$ cat src/rtl/hex_digit_counter_if.sv
// hex_digit_counter_if
//   Groups the board-facing signals of the hex digit counter.
//   Clock and reset stay plain ports on the design.
//
//   step_n    raw pushbutton, active-low, asynchronous (KEY[1])
//   load_n    raw pushbutton, active-low, asynchronous (KEY[2])
//   load_val  value loaded on a load press (SW[3:0])
//   run       1 = count on prescaler ticks (SW[9])
//   up        1 = increment, 0 = decrement (SW[8])
//   digit     current digit, feeds the 7-segment decoder
//   carry     one-cycle pulse on wrap in either direction
//   tick      one-cycle prescaler pulse (LEDR heartbeat)
//
//   master: board / stimulus side.  slave: the counter.
interface hex_digit_counter_if;
  logic       step_n;
  logic       load_n;
  logic [3:0] load_val;
  logic       run;
  logic       up;
  logic [3:0] digit;
  logic       carry;
  logic       tick;

  modport master (
    output step_n, load_n, load_val, run, up,
    input  digit, carry, tick
  );

  modport slave (
    input  step_n, load_n, load_val, run, up,
    output digit, carry, tick
  );
endinterface

$ cat src/rtl/hex_digit_counter.sv
// hex_digit_counter
//   Front end for the HEX0 display: conditions the two raw pushbuttons
//   (2-flop sync, debounce, falling-edge detect) and keeps a wrap-around
//   digit that steps on a button press or a prescaled run-mode tick, with
//   parallel load from the switches.
//
//   CLOCK_50  in   system clock, all state on the rising edge
//   resetn    in   asynchronous active-low reset
//   bus       slave side of hex_digit_counter_if (buttons, switches,
//             digit / carry / tick outputs)
module hex_digit_counter #(
  parameter int DEBOUNCE_CYCLES = 500000,
  parameter int TICK_CYCLES     = 50000000,
  parameter int MAX_VAL         = 15
) (
  input logic                CLOCK_50,
  input logic                resetn,
  hex_digit_counter_if.slave bus
);

  localparam int DW = (DEBOUNCE_CYCLES > 1) ? $clog2(DEBOUNCE_CYCLES) : 1;
  localparam int TW = (TICK_CYCLES > 1) ? $clog2(TICK_CYCLES) : 1;
  localparam logic [DW-1:0] DB_LAST = DW'(DEBOUNCE_CYCLES - 1);
  localparam logic [TW-1:0] TK_LAST = TW'(TICK_CYCLES - 1);
  localparam logic [3:0]    MAX_D   = 4'(MAX_VAL);

  // Button index 0 = step, 1 = load.
  logic [1:0]    btn_raw;
  logic [1:0]    sync1;
  logic [1:0]    sync2;
  logic [1:0]    stable;
  logic [1:0]    stable_d;
  logic [1:0]    armed;
  logic [1:0]    press;
  logic [1:0]    primed;
  logic [DW-1:0] db_cnt [2];

  logic [TW-1:0] pre_cnt;
  logic          tick_q;

  logic [3:0]    digit_q;
  logic          carry_q;
  logic [3:0]    load_clamped;
  logic          count_ev;

  assign btn_raw = {bus.load_n, bus.step_n};

  always_ff @(posedge CLOCK_50 or negedge resetn) begin
    if (!resetn) begin
      sync1 <= 2'b11;
      sync2 <= 2'b11;
    end else begin
      sync1 <= btn_raw;
      sync2 <= sync1;
    end
  end

  // primed[1] rises once sync2 holds a genuine pin sample rather than the
  // reset value; arming waits for it so a button held through reset
  // cannot masquerade as a fresh press.
  always_ff @(posedge CLOCK_50 or negedge resetn) begin
    if (!resetn) begin
      primed <= 2'b00;
    end else begin
      primed <= {primed[0], 1'b1};
    end
  end

  always_ff @(posedge CLOCK_50 or negedge resetn) begin
    if (!resetn) begin
      stable <= 2'b11;
      for (int i = 0; i < 2; i++) db_cnt[i] <= '0;
    end else begin
      for (int i = 0; i < 2; i++) begin
        if (sync2[i] == stable[i]) begin
          db_cnt[i] <= '0;
        end else if (db_cnt[i] == DB_LAST) begin
          stable[i] <= sync2[i];
          db_cnt[i] <= '0;
        end else begin
          db_cnt[i] <= db_cnt[i] + 1'b1;
        end
      end
    end
  end

  // A button only becomes armed after it has been seen released and
  // settled; press pulses need an armed button.
  always_ff @(posedge CLOCK_50 or negedge resetn) begin
    if (!resetn) begin
      stable_d <= 2'b11;
      armed    <= 2'b00;
      press    <= 2'b00;
    end else begin
      stable_d <= stable;
      press    <= armed & stable_d & ~stable;
      armed    <= armed | ({2{primed[1]}} & sync2 & stable);
    end
  end

  always_ff @(posedge CLOCK_50 or negedge resetn) begin
    if (!resetn) begin
      pre_cnt <= '0;
      tick_q  <= 1'b0;
    end else if (!bus.run) begin
      pre_cnt <= '0;
      tick_q  <= 1'b0;
    end else if (pre_cnt == TK_LAST) begin
      pre_cnt <= '0;
      tick_q  <= 1'b1;
    end else begin
      pre_cnt <= pre_cnt + 1'b1;
      tick_q  <= 1'b0;
    end
  end

  assign load_clamped = (bus.load_val > MAX_D) ? MAX_D : bus.load_val;
  // Step and tick in the same cycle merge into a single count.
  assign count_ev     = press[0] | tick_q;

  always_ff @(posedge CLOCK_50 or negedge resetn) begin
    if (!resetn) begin
      digit_q <= 4'd0;
      carry_q <= 1'b0;
    end else if (press[1]) begin
      digit_q <= load_clamped;
      carry_q <= 1'b0;
    end else if (count_ev) begin
      if (bus.up) begin
        if (digit_q == MAX_D) begin
          digit_q <= 4'd0;
          carry_q <= 1'b1;
        end else begin
          digit_q <= digit_q + 4'd1;
          carry_q <= 1'b0;
        end
      end else begin
        if (digit_q == 4'd0) begin
          digit_q <= MAX_D;
          carry_q <= 1'b1;
        end else begin
          digit_q <= digit_q - 4'd1;
          carry_q <= 1'b0;
        end
      end
    end else begin
      carry_q <= 1'b0;
    end
  end

  assign bus.digit = digit_q;
  assign bus.carry = carry_q;
  assign bus.tick  = tick_q;

endmodule

$ cat src/flat_wrapper.sv
// flat-port wrapper written by rule: the top's interface ports become plain ports
module hex_digit_counter_flat 
#(
  parameter int DEBOUNCE_CYCLES = 500000,
  parameter int TICK_CYCLES     = 50000000,
  parameter int MAX_VAL         = 15
)
  (CLOCK_50, resetn, bus_step_n, bus_load_n, bus_load_val, bus_run, bus_up, bus_digit, bus_carry, bus_tick);
  hex_digit_counter_if bus_i ();
  input logic CLOCK_50;
  input logic resetn;
  input wire logic [$bits(bus_i.step_n)-1:0] bus_step_n;
  input wire logic [$bits(bus_i.load_n)-1:0] bus_load_n;
  input wire logic [$bits(bus_i.load_val)-1:0] bus_load_val;
  input wire logic [$bits(bus_i.run)-1:0] bus_run;
  input wire logic [$bits(bus_i.up)-1:0] bus_up;
  output wire logic [$bits(bus_i.digit)-1:0] bus_digit;
  output wire logic [$bits(bus_i.carry)-1:0] bus_carry;
  output wire logic [$bits(bus_i.tick)-1:0] bus_tick;
  assign bus_i.step_n = bus_step_n;
  assign bus_i.load_n = bus_load_n;
  assign bus_i.load_val = bus_load_val;
  assign bus_i.run = bus_run;
  assign bus_i.up = bus_up;
  assign bus_digit = bus_i.digit;
  assign bus_carry = bus_i.carry;
  assign bus_tick = bus_i.tick;
  hex_digit_counter #(.DEBOUNCE_CYCLES(DEBOUNCE_CYCLES), .TICK_CYCLES(TICK_CYCLES), .MAX_VAL(MAX_VAL)) u_core (.CLOCK_50(CLOCK_50), .resetn(resetn), .bus(bus_i));
endmodule
$ cat config.mk
export PLATFORM = asap7
export DESIGN_NAME = hex_digit_counter_flat
export DESIGN_NICKNAME = d
export VERILOG_FILES = /design/src/rtl/hex_digit_counter_if.sv /design/src/rtl/hex_digit_counter.sv /design/src/flat_wrapper.sv
export SDC_FILE = /design/constraint.sdc
export NUM_CORES = 1
export LEC_CHECK = 0
export BUFFER_PORTS_ARGS = -buffer_cell BUFx4_ASAP7_75t_R
export CORE_UTILIZATION = 45
export CORNER = TC
export CTS_BUF_LIST = BUFx2_ASAP7_75t_R BUFx4_ASAP7_75t_R BUFx8_ASAP7_75t_R
export DETAILED_ROUTE_END_ITERATION = 10
export PLACE_DENSITY_LB_ADDON = 0.15
export SLEW_MARGIN = 10
export SYNTH_ARGS = -nofsm -noshare
export SYNTH_HDL_FRONTEND = slang
export SYNTH_SLANG_ARGS = --single-unit
$ cat constraint.sdc
# times in ps, capacitances in fF
create_clock -name CLOCK_50 -period 590 [get_ports CLOCK_50]
set_input_delay 88.5 -clock CLOCK_50 [delete_from_list [all_inputs] [get_ports CLOCK_50]]
set_output_delay 88.5 -clock CLOCK_50 [all_outputs]
set_load 0.5 [all_outputs]
Word level (Yosys, flattened, before mapping)
Cells that the tools add are included.

Bits in registers: 84. Input bits: 10. Word-level logic and storage cells: 56.

$add $sub $neg: 5. Eq/ne operators: 6. Multiplexer cells: 18. Bitwise logic cells: 9. Reduce and logical (&&, ||, !) cells: 4.

Operators with widths (number): $mux W19 (4); $mux W26 (2); $add A19 B1 Y19 const B (2); $eq A19 B19 Y1 const B (2); $add A26 B1 Y26 const B (1); $eq A26 B26 Y1 const B (1); $mux W4 (5); $and A2 B2 Y2 (4); $mux W1 (7); $add A4 B1 Y4 const B (1); $eq A4 B4 Y1 const B (1); $logic_not A4 Y1 (1); $reduce_and A2 Y1 (2); $sub A4 B1 Y4 const B (1); $eq A1 B1 Y1 (2); $not A1 Y1 (2); $not A2 Y2 (1); $or A2 B2 Y2 (1); $reduce_bool A2 Y1 (1); $or A1 B1 Y1 (1).

Longest topological paths before layout
Gate-level depths: netlist (run 1).

Depth after elaboration: 5. Gate-level depth with buffers: 7. Gate-level depth less buffers: 5.

Least setup slack after synthesis (run 1)
Ideal clock, no wire load.

Path type: reg2reg. Start: register u_core.db_cnt[19] (netlist name). End: register u_core.db_cnt[35] (netlist name). Setup time: 18.7 ps. Arrival: 325.1 ps. Data required time: 571.3 ps. Setup slack: 246.2 ps. Cell stages (with the launch flop): 7. Path through: DFFASRHQNx1 -> OR5x1 -> OR5x1 -> BUFx3 -> OR5x1 -> XOR2x2 -> AND2x2.

Longest elaborated chain between the ends: 3. Elaborated cells between the ends (all ways): 4. Classes of those cells: add/sub (1); eq/ne (1); mux (2).

Ends and longest elaborated chain: start, declared (line hex_digit_counter.sv:36) `logic [DW-1:0] db_cnt [2];`; start signal, assigned by index (line hex_digit_counter.sv:81) `db_cnt[i] <= db_cnt[i] + 1'b1;`; $add A19 B1 Y19 or $eq A19 B19 Y1 (tied branches) (line hex_digit_counter.sv:81, hex_digit_counter.sv:77); $mux W19 * (line hex_digit_counter.sv:77) `end else if (db_cnt[i] == DB_LAST) begin`; $mux W19 * (line hex_digit_counter.sv:75) `if (sync2[i] == stable[i]) begin`.

Mark *: on every way between the ends. The rest lies on a longest branch, timed or not. A chain may end at the register's enable or synchronous reset.

Worst setup path in the final report (run 1)
Same ends and word-level chain as after synthesis.

==> summary.md, run 1 <==
| Metric | Value |
|---|---|
| Outcome | `completed` |
| Area of the die | `~180 sq um` |
| Post-CTS Setup Repair Bufs | `0` |
| Final Hold Fails | `0` |
| Max reg flops | `38` |
| Clk Latency, worst-skew pair | `65 ps` |
| Hold_ws | `around 30 ps` |
| Final WL | `just under 900 um` |
| Grt total ovfl | `0` |
| Yosys warnings | `1` |
| Reg-to-reg startpoint | `u_core.db_cnt[19]` |
| Total CTS buffers | `9` |
| Area Overhead vs Synth | `14.1%` |
| Unrepaired setup endpoints after global routing | `no` |
| DR pass1 iterations | `3` |
| Drt wl/cell | `approximately 1.6 um` |
| NumNets Final | `470` |
| H-Tree Depth | `3` |
| Worst-margin pin slew | `260 ps` |
| First-pass GRT wire length | `approximately 1500 um` |
| Residual DRC | `0` |
| Row count | `a little over 40` |
| Kind of critical path | `reg2reg` |
| Critical Path End Type | `register` |
| Post-synth top area cell | `DFFASRHQNx1` |
| Main area contributors after synthesis | `DFFASRHQNx1, AND3x1, NAND2x1` |
| CP Max Fanout | `9` |
| PortBufs | `15` |
| CP Data Arrival Time | `between 400 and 500 ps` |
| Final Critical Period | `approximately 360 ps` |
| Initial Util | `a little under half` |
| FF-to-FF setup slack | `about 230 ps` |
| Post-synthesis instance total | `between 300 and 400` |
| Core area | `~130 sq um` |
| Mean Syn Cell Area | `roughly 0.16 sq um` |
| Worst hold path type | `in2reg` |
| FMAX | `about 2.7 GHz` |
| Global placement routability congestion | `around 0.54` |
| CTS tree | `done` |
| Root Driver | `BUFx4` |
| WP data required | `around 640 ps` |
| Nature of the critical path startpoint | `register` |
| Fin crit share | `a little over 60%` |
| Vias per cell | `between 6 and 7` |
| CP Capture Point | `u_core.db_cnt[35]` |
| Ant. Diodes | `0` |
| Routed Antenna Nets | `0` |
| R2R cell count | `5` |
| Clock Sinks | `84` |
| Largest net degree at the start of global routing | `between 80 and 90` |
| Vias | `approximately 3600` |
| HPWL after detailed placement | `602 um` |
| CTS clock-pin slew for the worst setup and hold paths | `around 24 ps` |
| Max-slew violation count | `0` |
| VDD IR max | `slightly above 1 mV` |
| Number of hold buffers added after CTS | `0` |
| CTS Buffer Depth | `2` |
| Mapped Area | `just under 60 sq um` |
| Origin of the worst setup path | `u_core.db_cnt[19]` |
| Share of cells above drive strength 1 | `just under 20%` |
| R2r endpoint | `u_core.db_cnt[35]` |
| Setup violators final | `0` |
| Leak | `0.0416 uW` |
| I/O pin count | `16` |
| Vias in the first global route | `approximately 3300` |
| Iter 0 DRT Violations | `approximately 90` |
| Skew final | `just under 5 ps` |
| Die Y | `between 10 and 15 um` |
| Sequential element share of the synthesized area | `a little over half` |
| Setup total negative slack | `0 ps` |
| Max_slew headroom | `a little under a fifth` |
| Top cell type's share of synthesized area | `a little over half` |
| PD cells | `~3200 nW/um^2` |
| Max cap viols | `0` |
| Most flops, register | `u_core.db_cnt` |
| Library cells used by synthesis | `23` |
| Global Route Usage Sum | `6.48%` |
| Chip Width | `~13 um` |
| #FFs+latches synth | `84` |
| Post-CTS sizing | `0` |
[worst min path at each step]
stage | depth (start not counted) | slack, ps | start | endpoint
after floorplan | 1 | 47 | u_core.primed[0] | u_core.primed[1]
after global placement | 1 | 47 | u_core.primed[0] | u_core.primed[1]
after detailed placement | 1 | 48 | u_core.sync1[0] | u_core.sync2[0]
after CTS | 1 | 27 | bus_load_n | u_core.sync1[1]
after global routing | 1 | 24 | bus_load_n | u_core.sync1[1]
final | 1 | 30 | bus_load_n | u_core.sync1[1]
[per-stage QoR]
step                cell area, sq um  worst slack, ps  instances  power [uW]  utilization, %
floorplan                       62.0              246        445         117               -
global placement                65.0              236        531         124            51.8
detailed placement              65.0              230        531         124            51.8
CTS                             66.5              225        546         217            53.0
global route                    66.5              212        546         224            53.0
finish                          66.5              226        546         214            53.0
[critical path, cell delays in order (launching register included)]
cell,delay (ps)
DFFASRHQNx1,78
OR5x1,70
OR5x1,77
OR5x1,64
XOR2x2,39
AND2x2,19
[cell usage after synthesis]
cell type	count
OR4x1	14
AND4x1	5
BUFx2	8
INVx1	25
OA21x2	5
AND3x1	44
NOR2x1	6
TIEHIx1	1
AO22x1	1
BUFx3	3
OA211x2	4
AND2x2	18
OR2x2	11
XOR2x2	16
AOI21x1	1
OR3x1	31
OAI21x1	17
OR5x1	13
NAND2x1	38
AO21x1	4
DFFASRHQNx1	84
NOR3x1	4
XNOR2x2	8
[report_power, final]
group	internal (uW)	switching, uW	leakage (uW)
clock	37.5	55.6	0.00171
sequential	99.6	2.91	0.0123
combinational	6.77	11.8	0.0277
[logic make-up after synthesis]
group,Yosys count,share of synthesized area [%]
compound gates,32,6.10
xor+xnor,24,6.60
buf+inv,36,3.33
flops,84,54.6
other cells,1,0.0751
simple gates,184,29.2
[layer usage]
layer	vias to the layer above	global-route usage [%]	wire length, um
M6	0	0	0
M4	16	1.65	55
M2	2083	16.0	381
M7	-	0	0
M1	1354	-	-
M3	125	12.1	425
M5	0	2.35	18
[cell type report]
cell class,instances,area (sq um)
Fill cell,671,59.0
Tie cell,85,3.72
Timing Repair Buffer,15,1.53
Sequential cell,84,31.8
Multi-Input combinational cell,240,24.5
Inverter,25,1.09
Tap cell,82,2.39
Clock inverter,4,0.306
Clock buffer,11,1.17
[placed cells by master, fill, tap and decap left out, types with 2 or more instances in the layout]
master and n:
INVx4 2, OR3x1 31, AND3x1 44, INVx1 25, NAND2x1 38, AND2x2 18
XNOR2x2 8, OR2x2 11, OR4x1 14, NOR2x1 6, XOR2x2 16, AND4x1 5
DFFASRHQNx1 84, OR5x1 13, BUFx4 24, OA21x2 5, AO21x1 4, OAI21x1 17
OA211x2 4, TIEHIx1 85, NOR3x1 4
Power figures use the tool's default switching activity.
==> inputs of run 2 (changes only) <==
==> constraint.sdc (replaced) <==
# times in ps, capacitances in fF
create_clock -name CLOCK_50 -period 334 [get_ports CLOCK_50]
set_input_delay 50.1 -clock CLOCK_50 [delete_from_list [all_inputs] [get_ports CLOCK_50]]
set_output_delay 50.1 -clock CLOCK_50 [all_outputs]
set_load 0.5 [all_outputs]
==> summary.md, run 2 (same netlist as run 1, synthesis figures left out) <==
| Metric | Value |
|---|---|
| Core area | `126 sq um (unchanged)` |
| Chip Width | `13.4 um (unchanged)` |
| Outcome | `completed` |
| Final Hold Fails | `0 (unchanged)` |
| Commonest non-fill, non-tap cell in the layout | `TIEHIx1` |
| Clock power share | `43.0% (-0.5 points)` |
| Final Critical Period | `319 ps (-45.9 ps)` |
| Kind of critical path | `reg2reg` |
| Most flops, register | `u_core.db_cnt` |
| Seq pwr share | `47.0% (-0.8 points)` |
| CTS tree | `done` |
| Initial Util | `46.4% (unchanged)` |
| Switching part of the total | `32.6% (-0.27 points)` |
| PortBufs | `15 (unchanged)` |
| HPWL after detailed placement | `622 um (+3.4%)` |
| Cell Int Power | `257 uW (+79%)` |
| Largest net degree at the start of global routing | `69 (-19%)` |
| Vias per cell | `6.40 (-2.4%)` |
| Total CTS buffers | `9 (unchanged)` |
| Fin crit share | `95.4% (+34 points)` |
| Global Route Usage Sum | `6.46% (-0.022 points)` |
| Fin cells | `565 (+3.5%)` |
| Vias in the first global route | `3348 (+2.7%)` |
| Combinational Power Share | `10.0% (+1.3 points)` |
| Global placement routability congestion | `0.536 (unchanged)` |
| Area Overhead vs Synth | `16.8%` |
| Vias | `3615 (+1.0%)` |
| Tot Pwr | `381 uW (+78%)` |
| Max_slew headroom | `38.8% (+20 points)` |
| Post-CTS sizing | `0 (unchanged)` |
| CTS clock-pin slew for the worst setup and hold paths | `25 ps (about the same)` |
| Ant. Diodes | `0 (unchanged)` |
| Clock Sinks | `84 (unchanged)` |
| Worst-margin pin slew | `196 ps (-64.5 ps)` |
| Unrepaired setup endpoints after global routing | `no` |
| CP Max Fanout | `7 (-2)` |
| DR pass1 iterations | `3 (unchanged)` |
| WP data required | `382 ps (-255 ps)` |
| Root Driver | `BUFx4` |
| Routed Antenna Nets | `0 (unchanged)` |
| Max-slew violation count | `0 (unchanged)` |
| CTS Buffer Depth | `2 (unchanged)` |
| Residual DRC | `0 (unchanged)` |
| First-pass GRT wire length | `1510 um (+0.13%)` |
| FMAX | `3.14 GHz (+14%)` |
| Skew final | `4.78 ps (-0.127 ps)` |
| Final WL | `882 um (+0.11%)` |
| Area of the die | `179 sq um (unchanged)` |
| Sw power | `124 uW (+76%)` |
| Setup violators final | `0 (unchanged)` |
| Placed cell count | `547 (+3.0%)` |
| Hold_ws | `7.67 ps (-22.2 ps)` |
| Worst hold path type | `in2reg` |
| Max cap viols | `0 (unchanged)` |
| VDD IR max | `1.74 mV (+69%)` |
| Critical Path End Type | `register` |
| H-Tree Depth | `3 (unchanged)` |
| I/O pin count | `16 (unchanged)` |
| Iter 0 DRT Violations | `111 (+21%)` |
| Max reg flops | `38 (unchanged)` |
| Most frequent cells in the layout | `TIEHIx1, DFFASRHQNx1, AND3x1, NAND2x1, OR3x1` |
| Drt wl/cell | `1.56 um (-3.3%)` |
| Die Y | `13.4 um (unchanged)` |
| CP Data Arrival Time | `367 ps (-45 ps)` |
| PD cells | `5600 nW/um^2 (+74%)` |
| Setup total negative slack | `0 ps (unchanged)` |
| Share of cells above drive strength 1 | `23.0% (+3.2 points)` |
| NumNets Final | `488 (+3.8%)` |
| Leak | `0.0445 uW (+6.8%)` |
| Nature of the critical path startpoint | `register` |
| Clk Latency, worst-skew pair | `64 ps (about the same)` |
| Row count | `41 (unchanged)` |
| Grt total ovfl | `0 (unchanged)` |
## run 2: cell count changes in the layout (fill, tap and decap cells not counted)
| cell | before | now |
|---|---|---|
| BUFx3 | 0 | 16 |
| INVx4 | 2 | 0 |
| INVx2 | 1 | 3 |
| INVx3 | 1 | 2 |
| BUFx2 | 1 | 3 |
## run 2: through the flow
stage | instance area, sq um | setup slack, ps | util, %
floorplan | 62.0 | 1.88 | -
global placement | 66.4 | 24.5 | 52.9
detailed placement | 66.4 | 19.9 | 52.9
CTS | 68.1 | 16.0 | 54.2
global route | 68.1 | 6.64 | 54.2
finish | 68.1 | 15.5 | 54.2
## run 2: path summary, 6_finish.rpt
kind                            slack [ps]  cells past startpoint            endpoint         startpoint
min in group asynchronous                9                      1  u_core.pre_cnt[24]             resetn
worst min-delay path                     8                      2     u_core.sync1[1]         bus_load_n
worst min register to register          43                      1    u_core.primed[1]   u_core.primed[0]
worst max register to register          15                      5  u_core.pre_cnt[20]  u_core.pre_cnt[3]
worst max-delay path                    15                      5  u_core.pre_cnt[20]  u_core.pre_cnt[3]
max in group asynchronous              227                      1     u_core.sync1[0]             resetn
## run 2: power by group through the flow
stage	clock (uW)	sequential (uW)	combinational [uW]
finish	164	179	38.2
global route	178	179	40.8
CTS	168	179	38.3
detailed placement	0	185	37.7
global placement	0	185	37.7
floorplan	0	186	21.4
## run 2: layout make-up
type / instances / area [sq um]
clock buffer: 11 / 1.17
clock inverter: 5 / 0.321
fill: 652 / 57.5
inverter: 25 / 1.09
multi-input combinational: 240 / 24.5
sequential: 84 / 31.8
tap: 82 / 2.39
tie: 85 / 3.72
timing repair buffer: 33 / 3.08
## run 2: repair_timing
item | in CTS | in global routing
hold endpoints to repair | 2 | 0
hold buffers | 2 | 0
setup buffers | 0 | 0
## run 2: worst max-delay path, cell delays in order (launching register included)
cell,delay (ps)
DFFASRHQNx1,69
OR5x1,51
OR5x1,69
OR3x1,52
XOR2x2,41
AND2x2,19
## run 2: metal layers
layer  part of all wire [%]  routed length, um  GRT usage [%]
M5                      2.2                 19           2.49
M6                        0                  0              0
M4                      6.6                 58           1.60
M2                       43                383           15.8
M3                       48                420           12.1
M7                        0                  0              0
==> inputs of run 3 (changes only) <==
--- a/config.mk
+++ b/config.mk
@@ -5,7 +5,7 @@
 export SDC_FILE = /design/constraint.sdc
 export NUM_CORES = 1
 export LEC_CHECK = 0
-export BUFFER_PORTS_ARGS = -buffer_cell BUFx4_ASAP7_75t_R
+export BUFFER_PORTS_ARGS = -buffer_cell BUFx2_ASAP7_75t_R
 export CORE_UTILIZATION = 45
 export CORNER = TC
 export CTS_BUF_LIST = BUFx2_ASAP7_75t_R BUFx4_ASAP7_75t_R BUFx8_ASAP7_75t_R
==> summary.md, run 3 (same netlist as run 1, synthesis figures left out) <==
| Metric | Value |
|---|---|
| Vias | `3639 (+0.66%)` |
| Commonest non-fill, non-tap cell in the layout | `TIEHIx1` |
| Share of cells above drive strength 1 | `23.9% (+0.95 points)` |
| Vias per cell | `6.37 (-0.39%)` |
| Max_slew headroom | `49.3% (+10 points)` |
| CP Max Fanout | `7 (unchanged)` |
| Nature of the critical path startpoint | `register` |
| Fill count | `659 (+1.1%)` |
| CTS Buffer Depth | `2 (unchanged)` |
| Largest net degree at the start of global routing | `35 (-49%)` |
| Clk Latency, worst-skew pair | `65 ps (about the same)` |
| WP buf/inv | `0 (unchanged)` |
| PortBufs | `15 (unchanged)` |
| Area of the die | `179 sq um (unchanged)` |
| DR pass1 iterations | `2 (-1)` |
| Outcome | `completed` |
| CP max stage delay | `70 ps (about the same)` |
| Worst hold path type | `in2async` |
| Row count | `41 (unchanged)` |
| Global placement routability congestion | `0.548 (+2.1%)` |
| Final Hold Fails | `0 (unchanged)` |
| Setup total negative slack | `0 ps (unchanged)` |
| Critical Path End Type | `register` |
| CTS clock-pin slew for the worst setup and hold paths | `25 ps (about the same)` |
| Grt M3 use | `12.5% (+0.48 points)` |
| Root Driver | `BUFx4` |
| Kind of critical path | `reg2reg` |
| Vias in the first global route | `3334 (-0.42%)` |
| M2 usage | `16.0% (+0.11 points)` |
| Hold_ws | `7.03 ps (-0.640 ps)` |
| PD cells | `5870 nW/um^2 (+4.8%)` |
| HPWL after detailed placement | `638 um (+2.6%)` |
| M3 routed WL | `434 um (+3.3%)` |
| Final WL | `897 um (+1.7%)` |
| Routed Antenna Nets | `0 (unchanged)` |
| Unrepaired setup endpoints after global routing | `no` |
| Clock Sinks | `84 (unchanged)` |
| Die Y | `13.4 um (unchanged)` |
| Max cap viols | `0 (unchanged)` |
| FMAX | `3.13 GHz (-0.47%)` |
| Grt total ovfl | `0 (unchanged)` |
| Setup violators final | `0 (unchanged)` |
| Max-slew violation count | `0 (unchanged)` |
| Skew final | `4.61 ps (-0.167 ps)` |
| H-Tree Depth | `3 (unchanged)` |
| Initial Util | `46.4% (unchanged)` |
| Total CTS buffers | `9 (unchanged)` |
| Max reg flops | `38 (unchanged)` |
| Ant. Diodes | `0 (unchanged)` |
| WP data required | `382 ps (about the same)` |
| NumNets Final | `494 (+1.2%)` |
| CP Cell Sequence | `OR5x1, OR5x1, OR3x1, XOR2x2, AND2x2` |
| VDD IR max | `2.06 mV (+18%)` |
| Drt wl/cell | `1.57 um (+0.63%)` |
| Core area | `126 sq um (unchanged)` |
| Chip Width | `13.4 um (unchanged)` |
| M2 wire length | `382 um (-0.26%)` |
| Iter 0 DRT Violations | `105 (-5.4%)` |
| Worst-margin pin slew | `162 ps (-33.5 ps)` |
| Most flops, register | `u_core.db_cnt` |
| Residual DRC | `0 (unchanged)` |
| Critical Path Most Common Cell | `OR5x1` |
| CP Data Arrival Time | `368 ps (about the same)` |
| Busiest layer in global routing | `M2` |
| Final Critical Period | `320 ps (+1.49 ps)` |
| Fin crit share | `95.8% (+0.45 points)` |
| CTS tree | `done` |
| Most frequent cells in the layout | `TIEHIx1, DFFASRHQNx1, AND3x1, NAND2x1, OR3x1` |
| CP max stage cell | `OR5x1` |
| M4 Track Usage GR | `1.74% (+0.13 points)` |
| I/O pin count | `16 (unchanged)` |
| M4 wire length | `62 um (+6.9%)` |
| Leak | `0.0447 uW (+0.57%)` |
| First-pass GRT wire length | `1530 um (+1.6%)` |
| Delay-heaviest family, CP | `simple AND/OR/NAND/NOR gates` |
| Global Route Usage Sum | `6.61% (+0.15 points)` |
| Area Overhead vs Synth | `17.4%` |
==> run 3: changes by cell type in the layout (fill, tap and decap cells not counted), sizes merged <==
cell and change:
BUF +8, INV -2
==> run 3: layout make-up <==
cell class,count,area (sq um),area share [%]
inverters,25,1.09,1.60
repair buffers,39,3.18,4.65
tie cells,85,3.72,5.43
clock inverters,3,0.233,0.341
clock buffers,13,1.52,2.22
flip-flops and latches,84,31.8,46.5
well taps,82,2.39,3.49
multi-input cells,240,24.5,35.7
==> run 3: power by group <==
group | leakage [uW] | switching, uW | internal, uW | total (uW)
clock | 0.00211 | 99.3 | 85.1 | 184
sequential | 0.0123 | 3.22 | 176 | 179
combinational | 0.0303 | 23.6 | 14.6 | 38.2
total | 0.0447 | 126 | 275 | 402
==> run 3: worst paths after layout <==
kind	startpoint	endpoint	slack, ps	cells past startpoint
worst max-delay path	u_core.pre_cnt[3]	u_core.pre_cnt[20]	14	5
worst min register to register	u_core.primed[0]	u_core.primed[1]	45	1
max in group asynchronous	resetn	u_core.db_cnt[8]	222	2
min in group CLOCK_50	bus_load_n	u_core.sync1[1]	18	3
worst max register to register	u_core.pre_cnt[3]	u_core.pre_cnt[20]	14	5
worst min-delay path	resetn	u_core.pre_cnt[15]	7	1
==> run 3: timing repair <==
item,in CTS,in global routing
setup buffers,0,0
endpoints found under the hold margin,2,1
gates resized for setup,0,0
hold buffers,4,1
==> run 3: per-stage QoR <==
stage	area, sq um	utilization [%]	setup WS, ps	power [uW]	cells
finish	68.4	54.5	14.0	402	571
floorplan	62.0	-	1.88	207	445
global placement	66.3	52.8	24.5	222	550
CTS	68.4	54.4	14.8	406	570
detailed placement	66.3	52.8	19.1	222	550
global route	68.4	54.5	5.61	418	571
==> run 3: layer usage <==
| metal | up-vias | share of wire [%] |
|---|---|---|
| M3 | 133 | 48 |
| M7 | - | 0 |
| M1 | 1403 | - |
| M4 | 13 | 6.9 |
| M5 | 0 | 2.0 |
| M2 | 2090 | 43 |
| M6 | 0 | 0 |
